### src/rtl/paralelo_serial_pkg.sv
// rtl/paralelo_serial_pkg.sv - shared PHY constants and link state encoding
package paralelo_serial_pkg;

  localparam logic [7:0] DEF_COMMA       = 8'hBC;
  localparam int         DEF_PREAMBLE_BC = 4;

  typedef enum logic {
    PREAMBLE = 1'b0,
    ACTIVE   = 1'b1
  } link_state_t;

endpackage

### src/rtl/paralelo_serial_piso.sv
// rtl/paralelo_serial_piso.sv - 8-bit parallel-in serial-out shifter, MSB first
module piso_shifter8 #(
  parameter logic [7:0] INIT = 8'hBC
) (
  input  logic       clk_32f,
  input  logic       reset,
  input  logic       load,
  input  logic [7:0] byte_in,
  output logic       serial_out,
  output logic       last_bit
);

  logic [7:0] shift_q;
  logic [2:0] bit_cnt;

  always_ff @(posedge clk_32f or posedge reset) begin
    if (reset) begin
      shift_q <= INIT;
      bit_cnt <= 3'd0;
    end else if (load) begin
      shift_q <= byte_in;
      bit_cnt <= 3'd0;
    end else begin
      shift_q <= {shift_q[6:0], 1'b0};
      bit_cnt <= bit_cnt + 3'd1;
    end
  end

  assign serial_out = shift_q[7];
  assign last_bit   = (bit_cnt == 3'd7);

endmodule

### src/rtl/paralelo_serial.sv
// rtl/paralelo_serial.sv - byte serializer with comma preamble and one-byte holding register
module paralelo_serial
  import paralelo_serial_pkg::*;
#(
  parameter logic [7:0] COMMA       = DEF_COMMA,
  parameter int         PREAMBLE_BC = DEF_PREAMBLE_BC
) (
  input  logic       clk_32f,
  input  logic       reset,
  input  logic [7:0] data_in,
  input  logic       valid_in,
  output logic       ready_out,
  output logic       data_out,
  output logic       active_out
);

  localparam int CW = (PREAMBLE_BC < 2) ? 1 : $clog2(PREAMBLE_BC + 1);

  link_state_t state;
  logic [CW-1:0] pre_cnt;
  logic [7:0] hold;
  logic       full;
  logic       last_bit;
  logic       data_slot;
  logic       accept;
  logic [7:0] next_byte;

  // The load edge that completes the preamble already picks up held data.
  assign data_slot = (state == ACTIVE) || (pre_cnt == CW'(PREAMBLE_BC - 1));
  assign next_byte = (data_slot && full) ? hold : COMMA;
  assign accept    = valid_in && !full;
  assign ready_out = !full;

  piso_shifter8 #(.INIT(COMMA)) u_piso (
    .clk_32f    (clk_32f),
    .reset      (reset),
    .load       (last_bit),
    .byte_in    (next_byte),
    .serial_out (data_out),
    .last_bit   (last_bit)
  );

  always_ff @(posedge clk_32f or posedge reset) begin
    if (reset) begin
      state      <= PREAMBLE;
      active_out <= 1'b0;
      pre_cnt    <= '0;
      hold       <= 8'h00;
      full       <= 1'b0;
    end else begin
      if (last_bit && state == PREAMBLE) begin
        pre_cnt <= pre_cnt + CW'(1);
        if (data_slot) begin
          state      <= ACTIVE;
          active_out <= 1'b1;
        end
      end
      // accept requires !full, so it never collides with draining the register
      if (accept) begin
        hold <= data_in;
        full <= 1'b1;
      end else if (last_bit && data_slot && full) begin
        full <= 1'b0;
      end
    end
  end

endmodule

### config.mk
export PLATFORM = asap7
export DESIGN_NAME = paralelo_serial
export DESIGN_NICKNAME = d
export VERILOG_FILES = /design/src/rtl/paralelo_serial_pkg.sv /design/src/rtl/paralelo_serial_piso.sv /design/src/rtl/paralelo_serial.sv
export SDC_FILE = /design/constraint.sdc
export NUM_CORES = 1
export LEC_CHECK = 0
export BUFFER_PORTS_ARGS = -buffer_cell BUFx4_ASAP7_75t_R
export CAP_MARGIN = 20
export CORE_MARGIN = 1.5
export CORE_UTILIZATION = 30
export CORNER = WC
export DETAILED_ROUTE_END_ITERATION = 16
export GPL_TIMING_DRIVEN = 0
export PLACE_DENSITY = 0.48
export RECOVER_POWER = 25
export SLEW_MARGIN = 10
export SYNTH_ARGS = -nofsm -noshare
export SYNTH_HDL_FRONTEND = slang
export SYNTH_HIERARCHICAL = 1
export SYNTH_MINIMUM_KEEP_SIZE = 0
export SYNTH_SLANG_ARGS = --single-unit
### constraint.sdc
# times in ps, capacitances in fF
create_clock -name clk_32f -period 430 [get_ports clk_32f]
set_clock_uncertainty 20 [all_clocks]
set_input_delay 21.5 -clock clk_32f [delete_from_list [all_inputs] [get_ports clk_32f]]
set_output_delay 21.5 -clock clk_32f [all_outputs]
set_load 0.5 [all_outputs]
==> results.sh, run 1 <==
export IMPL_power_leakage_nw=212
export IMPL_postCtsSetupRepairBufs=0
export IMPL_drt_pass1_iterations=2
export IMPL_wl_per_cell_um=1.15
export IMPL_setup_viol=0
export IMPL_vias_per_cell=4.67
export IMPL_syn_inst=101
export IMPL_layout_cells_non_filler=218
export IMPL_min_period_over_period_pct=90.8
export IMPL_r2r_cells=5
export IMPL_fmaxAchievable_mhz=2560
export IMPL_start_util_pct=31.6
export IMPL_drcViolationCount=0
export IMPL_start_kind="register"
export IMPL_place_area_um2=20.0
export IMPL_avgSynthCellArea_um2=0.160
export IMPL_finalSetupTns_ps=0
export IMPL_numPortBuffers=13
export IMPL_setup_ws_ps=39.5
export IMPL_grt_setup_unrepaired="no"
export IMPL_dpl_cell_count=188
export IMPL_drive_gt1_share_pct=45.2
export IMPL_cts_made_buffers=3
export IMPL_layout_common_cells="BUFx2, DFFASRHQNx1, TIEHIx1"
export IMPL_postLayoutCellArea_um2=22.3
export IMPL_track_usage_pct=3.05
export IMPL_worst_slew_pin_slew_ps=176
export IMPL_postRouteAntennaNets=0
export IMPL_ys_ff_latch=24
export IMPL_max_slew_margin_pct=45.0
export IMPL_crit_start="u_piso/bit_cnt[0]"
export IMPL_grt_pass1_wl_um=430
export IMPL_place_ws_ps=9.45
export IMPL_violations="negative hold slack"
export IMPL_cp_end_kind="register"
export IMPL_arrival_ps=427
export IMPL_hpwlAfterDp_um=185
export IMPL_clk_latency_ps=74
export IMPL_synth_cell_types=23
export IMPL_core_area_um2=51.2
export IMPL_clock_sinks=24
export IMPL_finalHoldViolCount=11
export IMPL_critPathMaxFanout=8
export IMPL_drv_slew=0
export IMPL_grt_max_degree=14
export IMPL_diodes=0
export IMPL_die_h_um=10.3
export IMPL_netlist_area_um2=16.2
export IMPL_hp_class="in -> async"
export IMPL_area_growth_pct=37.8
export IMPL_seq_area_frac_synth_pct=56.3
export IMPL_die_area_um2=107
export IMPL_fin_crit_ps=390
export IMPL_r2r_start="u_piso/bit_cnt[0]"
export IMPL_cts_buffer_depth=2
export IMPL_fin_nets=178
export IMPL_wl_um=250
export IMPL_crit_required_ps=466
export IMPL_drv_cap=0
export IMPL_ioPinCount=14
export IMPL_hold_ws_ps=-2.95
export IMPL_root_buffer="BUFx2"
export IMPL_first_global_vias=989
export IMPL_cts_tree="done"
export IMPL_vias=1019
export IMPL_critical_path_class="reg -> reg"
export IMPL_layout_commonest_cell="BUFx2"
export IMPL_gp_congestion=0.493
export IMPL_fp_dieW_um=10.3
export IMPL_row_count=26
export IMPL_r2r_end="pre_cnt[2]"
export IMPL_grt_overflow_total=0
export IMPL_clkSlewWorstSetupHoldPaths_ps=65
export IMPL_drt_iter0_markers=12
export IMPL_reg2reg_slack_ps=40
export IMPL_cts_htree_levels=1
export IMPL_peakVddDrop_mv=1.07
export IMPL_status="finished, violations left"
export IMPL_power_density_mw_per_mm2=4390
export IMPL_ys_warn_count=33
[cells by family after synthesis]
group                  after synthesis  share of synthesized area, %
other                                2                         0.541
AND/OR/NAND/NOR                     37                          21.5
flip-flops                          24                          56.3
AO/OA/AOI/OAI                       20                          13.0
buffers and inverters               15                          5.77
XOR/XNOR                             3                          2.98
[what timing repair did]
item / CTS / global route
endpoints found under the setup margin: 0 / 1
gates resized for setup: 0 / 1
endpoints found under the hold margin: 33 / 0
hold buffers: 26 / 0
[metal layers]
layer	part of all wire, %	wire, um	GRT usage, %	vias up
M1	-	-	-	417
M2	45	112	6.74	574
M3	48	119	5.66	20
M4	4.4	11	1.19	8
M5	2.8	7	1.35	0
M6	0	0	0	0
M7	0	0	0	-
[where the power goes]
group,switching [W],internal [W],leakage (nW)
Clock,0.0000159,0.0000118,6.13
Sequential,0.00000274,0.0000469,60.8
Combinational,0.00000771,0.0000126,145
[cell usage after synthesis, drive strengths merged]
master,number,area (um2)
AND2,8,0.875
AND3,2,0.175
AO21,6,0.569
AO32,1,0.117
AOI21,2,0.233
BUF,3,0.379
DFFASRHQN,24,9.10
INV,12,0.554
NAND2,16,1.46
NOR2,9,0.787
OA21,9,0.919
OA22,1,0.146
OAI21,1,0.117
OR2,1,0.0875
OR3,1,0.0875
TIEHI,2,0.0875
XNOR2,2,0.321
XOR2,1,0.160
[area by class of cell]
type,instances,area (um2)
Fill cell,272,28.9
Sequential cell,24,9.10
Multi-Input combinational cell,60,6.05
Timing Repair Buffer,39,3.22
Tap cell,52,1.52
Tie cell,24,1.05
Inverter,12,0.569
Clock buffer,4,0.394
Buffer,3,0.379
[through the flow]
step | power [W] | util (%)
after floorplan | 0.0000634 | -
after global placement | 0.0000674 | 39.0
after detailed placement | 0.0000675 | 39.0
after CTS | 0.0000985 | 43.5
after global routing | 0.000101 | 43.5
final | 0.0000978 | 43.5
[flip-flops by register name, summed over array words and instances (netlist names)]
signal and flops:
pre_cnt 3, active_out 1, u_piso/bit_cnt 3, full 1
u_piso/shift_q 8, hold 8
[worst max-delay path: stages (launching register included)]
cell	delay, ps
DFFASRHQNx1	125
OR3x1	63
INVx2	41
AND2x2	51
AND2x2	37
XNOR2x2	35
[how the worst max path moves through the flow]
stage | end | depth (start not counted)
3_5_place_dp | pre_cnt[2] | 5
4_1_cts | pre_cnt[2] | 5
6_report | pre_cnt[2] | 5
5_1_grt | pre_cnt[2] | 5
3_3_place_gp | pre_cnt[2] | 5
2_1_floorplan | pre_cnt[2] | 5
Note: power is estimated with default switching activity, not from simulation.
==> run 2, diff against run 1 <==
==> constraint.sdc (replaced) <==
# times in ps, capacitances in fF
create_clock -name clk_32f -period 410 [get_ports clk_32f]
set_clock_uncertainty 20 [all_clocks]
set_input_delay 20.5 -clock clk_32f [delete_from_list [all_inputs] [get_ports clk_32f]]
set_output_delay 20.5 -clock clk_32f [all_outputs]
set_load 0.5 [all_outputs]
==> run 2 against run 1 <==
Effect of this change: the flow now finishes without violations; register-to-register slack got worse by 20 ps; combinational power rose by 5%; hold slack improved by 15 ps; design area did not move; clock power rose by 5%; cell count did not move; critical path depth did not move; first-iteration DRC count did not move; sequential power rose by 4.8%; critical path type unchanged; total power rose by 4.9%.
==> results.sh, run 2 (same netlist as run 1, synthesis figures left out) <==
export IMPL_fin_nets=178
export IMPL_setup_viol=0
export IMPL_grt_pass1_wl_um=430
export IMPL_vias=1020
export IMPL_min_period_over_period_pct=95.2
export IMPL_drcViolationCount=0
export IMPL_wl_m3_um=119
export IMPL_layout_cells_non_filler=218
export IMPL_drv_cap=0
export IMPL_start_kind="register"
export IMPL_hpwlAfterDp_um=185
export IMPL_grt_max_degree=14
export IMPL_area_growth_pct=37.8
export IMPL_cts_made_buffers=3
export IMPL_clock_sinks=24
export IMPL_drt_iter0_markers=12
export IMPL_cts_tree="done"
export IMPL_numPortBuffers=13
export IMPL_arrival_ps=427
export IMPL_finalHoldViolCount=0
export IMPL_die_h_um=10.3
export IMPL_drv_slew=0
export IMPL_finalSetupTns_ps=0
export IMPL_status="finished, final reports clean"
export IMPL_cts_buffer_depth=2
export IMPL_crit_required_ps=446
export IMPL_gp_congestion=0.493
export IMPL_row_count=26
export IMPL_layout_common_cells="BUFx2, DFFASRHQNx1, TIEHIx1"
export IMPL_hold_ws_ps=12.1
export IMPL_ioPinCount=14
export IMPL_clk_latency_ps=74
export IMPL_core_area_um2=51.2
export IMPL_crit_chain="OR3x1, INVx2, AND2x2, AND2x2, XNOR2x2"
export IMPL_reg_top3="hold: 8 flops, u_piso/shift_q: 8 flops"
export IMPL_power_leakage_nw=212
export IMPL_slowest_delay_ps=125
export IMPL_place_area_um2=20.0
export IMPL_dpl_cell_count=188
export IMPL_fp_dieW_um=10.3
export IMPL_grt_overflow_total=0
export IMPL_cp_end_kind="register"
export IMPL_wl_per_cell_um=1.15
export IMPL_hp_class="in -> reg"
export IMPL_fin_crit_ps=390
export IMPL_drt_pass1_iterations=2
export IMPL_fmaxAchievable_mhz=2560
export IMPL_drt_m2_wl_um=112
export IMPL_path_buf_inv=1
export IMPL_postRouteAntennaNets=0
export IMPL_critPathMaxFanout=8
export IMPL_slowest_stage="DFFASRHQNx1"
export IMPL_peakVddDrop_mv=1.12
export IMPL_cp_top_family="simple AND/OR/NAND/NOR gates"
export IMPL_cpMostUsedCell="AND2x2"
export IMPL_diodes=0
export IMPL_track_usage_pct=3.04
export IMPL_vias_per_cell=4.68
export IMPL_grt_setup_unrepaired="no"
export IMPL_cts_htree_levels=1
export IMPL_critical_path_class="reg -> reg"
export IMPL_die_area_um2=107
export IMPL_max_slew_margin_pct=45.0
export IMPL_drive_gt1_share_pct=45.2
export IMPL_layout_commonest_cell="BUFx2"
export IMPL_clkSlewWorstSetupHoldPaths_ps=65
export IMPL_start_util_pct=31.6
export IMPL_power_density_mw_per_mm2=4600
export IMPL_m4WireLength_um=11
export IMPL_final_core_util_pct=43.5
export IMPL_wl_um=250
export IMPL_first_global_vias=987
export IMPL_worst_slew_pin_slew_ps=176
export IMPL_postLayoutCellArea_um2=22.3
export IMPL_root_buffer="BUFx2"
export IMPL_fillCellCount=272
run 2: metal layers:
layer  part of all wire (%)  track usage (%)  vias up
M7                        0                0        -
M6                        0                0        0
M5                      2.8             1.35        0
M4                      4.4             1.19        8
M3                       48             5.63       20
M2                       45             6.74      575
M1                        -                -      417
run 2: timing repair:
item | 4_1_cts | 5_1_grt
endpoints found under the hold margin | 33 | 0
hold buffers | 26 | 0
setup buffers | 0 | 0
endpoints found under the setup margin | 1 | 0
resized for setup | 1 | 0
run 2: area by class of cell:
type / count / area, um2 / share of cell area [%]
sequential: 24 / 9.10 / 40.8
multi-input combinational: 60 / 6.05 / 27.2
timing repair buffer: 39 / 3.22 / 14.5
tap: 52 / 1.52 / 6.81
tie: 24 / 1.05 / 4.71
inverter: 12 / 0.569 / 2.55
clock buffer: 4 / 0.394 / 1.77
buffer: 3 / 0.379 / 1.70
run 2: worst min-delay path, stage by stage:
cell and delay (ps):
BUFx2 23, BUFx4 37, BUFx2 28, OA21x2 34
run 2: per-stage QoR:
step                total power, W  setup WS, ps
floorplan                0.0000665          16.3
global placement         0.0000707         -5.74
detailed placement       0.0000708         -10.6
CTS                       0.000103          19.0
global route              0.000106          12.3
finish                    0.000103          19.5
run 2: power by group:
| group | internal (W) | leakage [nW] | switching [W] |
|---|---|---|---|
| logic | 0.0000132 | 145 | 0.00000808 |
| clock network | 0.0000123 | 6.13 | 0.0000166 |
| registers | 0.0000491 | 60.8 | 0.00000287 |
run 2: path summary, 6_finish.rpt:
| check | slack [ps] | end | cells past startpoint | start |
|---|---|---|---|---|
| max | 20 | pre_cnt[2] | 5 | u_piso/bit_cnt[0] |
| max in group asynchronous | 261 | u_piso/shift_q[4] | 4 | reset |
| min reg2reg | 70 | u_piso/shift_q[1] | 2 | u_piso/shift_q[0] |
| min in group asynchronous | 18 | u_piso/bit_cnt[1] | 4 | reset |
| max reg2reg | 20 | pre_cnt[2] | 5 | u_piso/bit_cnt[0] |
| min | 12 | hold[1] | 4 | data_in[1] |
==> run 3, diff against run 2 <==
--- a/config.mk
+++ b/config.mk
@@ -13,7 +13,8 @@
 export DETAILED_ROUTE_END_ITERATION = 16
 export GPL_TIMING_DRIVEN = 0
 export PLACE_DENSITY = 0.48
-export RECOVER_POWER = 25
+export RECOVER_POWER = 100
+export SETUP_SLACK_MARGIN = 2.0
 export SLEW_MARGIN = 10
 export SYNTH_ARGS = -nofsm -noshare
 export SYNTH_HDL_FRONTEND = slang
==> run 3 against run 2 <==
Effect of this change: critical path depth is the same; via count increased by 1.4%; wire length rose by 0.40%; clock-buffer cell count stayed put; core utilization shrank 0.31 points; die area unchanged; cell count did not move; global-route usage stayed put; design area shrank 0.72%; sequential share of layout area is 0.30 points higher; total power is 0.44% lower; largest cell class unchanged; highest routed layer unchanged.
==> results.sh, run 3 (same netlist as run 1, synthesis figures left out) <==
export IMPL_drive_gt1_share_pct=43.4
export IMPL_cts_made_buffers=3
export IMPL_start_util_pct=31.6
export IMPL_core_area_um2=51.2
export IMPL_setup_viol=0
export IMPL_min_period_over_period_pct=94.5
export IMPL_arrival_ps=423
export IMPL_root_buffer="BUFx2"
export IMPL_grt_pass1_wl_um=430
export IMPL_peakVddDrop_mv=1.12
export IMPL_crit_required_ps=446
export IMPL_die_area_um2=107
export IMPL_layout_commonest_cell="BUFx2"
export IMPL_final_core_util_pct=43.2
export IMPL_cts_htree_levels=1
export IMPL_track_usage_pct=3.04
export IMPL_grt_overflow_total=0
export IMPL_place_ws_ps=-10.6
export IMPL_row_count=26
export IMPL_power_density_mw_per_mm2=4610
export IMPL_worst_slew_pin_slew_ps=176
export IMPL_status="finished, final reports clean"
export IMPL_cts_tree="done"
export IMPL_finalHoldViolCount=0
export IMPL_drv_cap=0
export IMPL_finalSetupTns_ps=0
export IMPL_fp_dieW_um=10.3
export IMPL_dpl_cell_count=188
export IMPL_cts_buffer_depth=2
export IMPL_fillCellCount=276
export IMPL_hp_class="in -> reg"
export IMPL_setup_ws_ps=22.5
export IMPL_area_growth_pct=36.8
export IMPL_vias=1034
export IMPL_fin_nets=178
export IMPL_vias_per_cell=4.74
export IMPL_clock_sinks=24
export IMPL_drv_slew=0
export IMPL_numPortBuffers=13
export IMPL_layout_cells_non_filler=218
export IMPL_clk_latency_ps=73
export IMPL_power_leakage_nw=209
export IMPL_grt_setup_unrepaired="no"
export IMPL_max_slew_margin_pct=45.2
export IMPL_wl_um=251
export IMPL_gp_congestion=0.493
export IMPL_postCtsSetupRepairBufs=0
export IMPL_drt_iter0_markers=12
export IMPL_wl_per_cell_um=1.15
export IMPL_die_h_um=10.3
export IMPL_ioPinCount=14
export IMPL_layout_common_cells="BUFx2, DFFASRHQNx1, TIEHIx1"
export IMPL_critPathMaxFanout=8
export IMPL_fmaxAchievable_mhz=2580
export IMPL_drcViolationCount=0
export IMPL_first_global_vias=987
export IMPL_cp_end_kind="register"
export IMPL_critical_path_class="reg -> reg"
export IMPL_clkSlewWorstSetupHoldPaths_ps=64
export IMPL_hpwlAfterDp_um=185
export IMPL_grt_max_degree=14
export IMPL_drt_pass1_iterations=2
export IMPL_finalPower_w=0.000102
export IMPL_start_kind="register"
export IMPL_diodes=0
export IMPL_reg_top3="hold: 8 flops, u_piso/shift_q: 8 flops"
export IMPL_postRouteAntennaNets=0
export IMPL_fin_crit_ps=387
==> run 3: cell count changes in the layout (fill, tap and decap cells not counted) <==
cell,change
INVx1,+2
INVx2,-2
BUFx2,+1
BUFx6f,-1
NAND2x1,+1
NAND2x2,-1
==> run 3: path summary, 6_finish.rpt <==
check	from	cells past startpoint	slack, ps	endpoint
setup / recovery	u_piso/bit_cnt[0]	5	23	pre_cnt[2]
hold / removal	data_in[1]	4	13	hold[1]
setup reg to reg	u_piso/bit_cnt[0]	5	23	pre_cnt[2]
hold reg to reg	u_piso/shift_q[0]	2	71	u_piso/shift_q[1]
max in group asynchronous	reset	4	261	u_piso/shift_q[4]
min in group asynchronous	reset	4	19	u_piso/bit_cnt[1]
==> run 3: layout make-up <==
type	instances	area (um2)	area share, %
multi-input combinational	60	5.99	27.1
tie	24	1.05	4.75
timing repair buffer	39	3.22	14.6
sequential	24	9.10	41.1
buffer	3	0.306	1.38
inverter	12	0.539	2.44
clock buffer	4	0.394	1.78
tap	52	1.52	6.86
==> run 3: what timing repair did <==
item                                    CTS  global route
endpoints found under the hold margin    33             0
endpoints found under the setup margin    1             0
hold buffers                             26             0
resized for setup                         1             0
==> run 3: metrics by stage <==
step / area (um2) / hold WS [ps]
after floorplan: 17.1 / 12.5
after global placement: 20.0 / 52.5
after detailed placement: 20.0 / 52.9
after CTS: 22.3 / 9.96
after global routing: 22.1 / 5.78
final: 22.1 / 12.7
==> run 3: power by group <==
group / switching (W) / internal, W
clock: 0.0000165 / 0.0000123
combinational: 0.00000801 / 0.0000130
sequential: 0.00000282 / 0.0000491
==> run 3: layer usage <==
| metal | track usage (%) | vias up | routed length [um] |
|---|---|---|---|
| M1 | - | 417 | - |
| M6 | 0 | 0 | 0 |
| M4 | 1.19 | 8 | 11 |
| M2 | 6.74 | 589 | 111 |
| M7 | 0 | - | 0 |
| M3 | 5.63 | 20 | 120 |
| M5 | 1.35 | 0 | 7 |
==> run 3: critical path: stages, from the launching register on <==
cell and delay (ps):
DFFASRHQNx1 125, OR3x1 63, INVx2 39, AND2x2 50, AND2x2 37, XNOR2x2 35
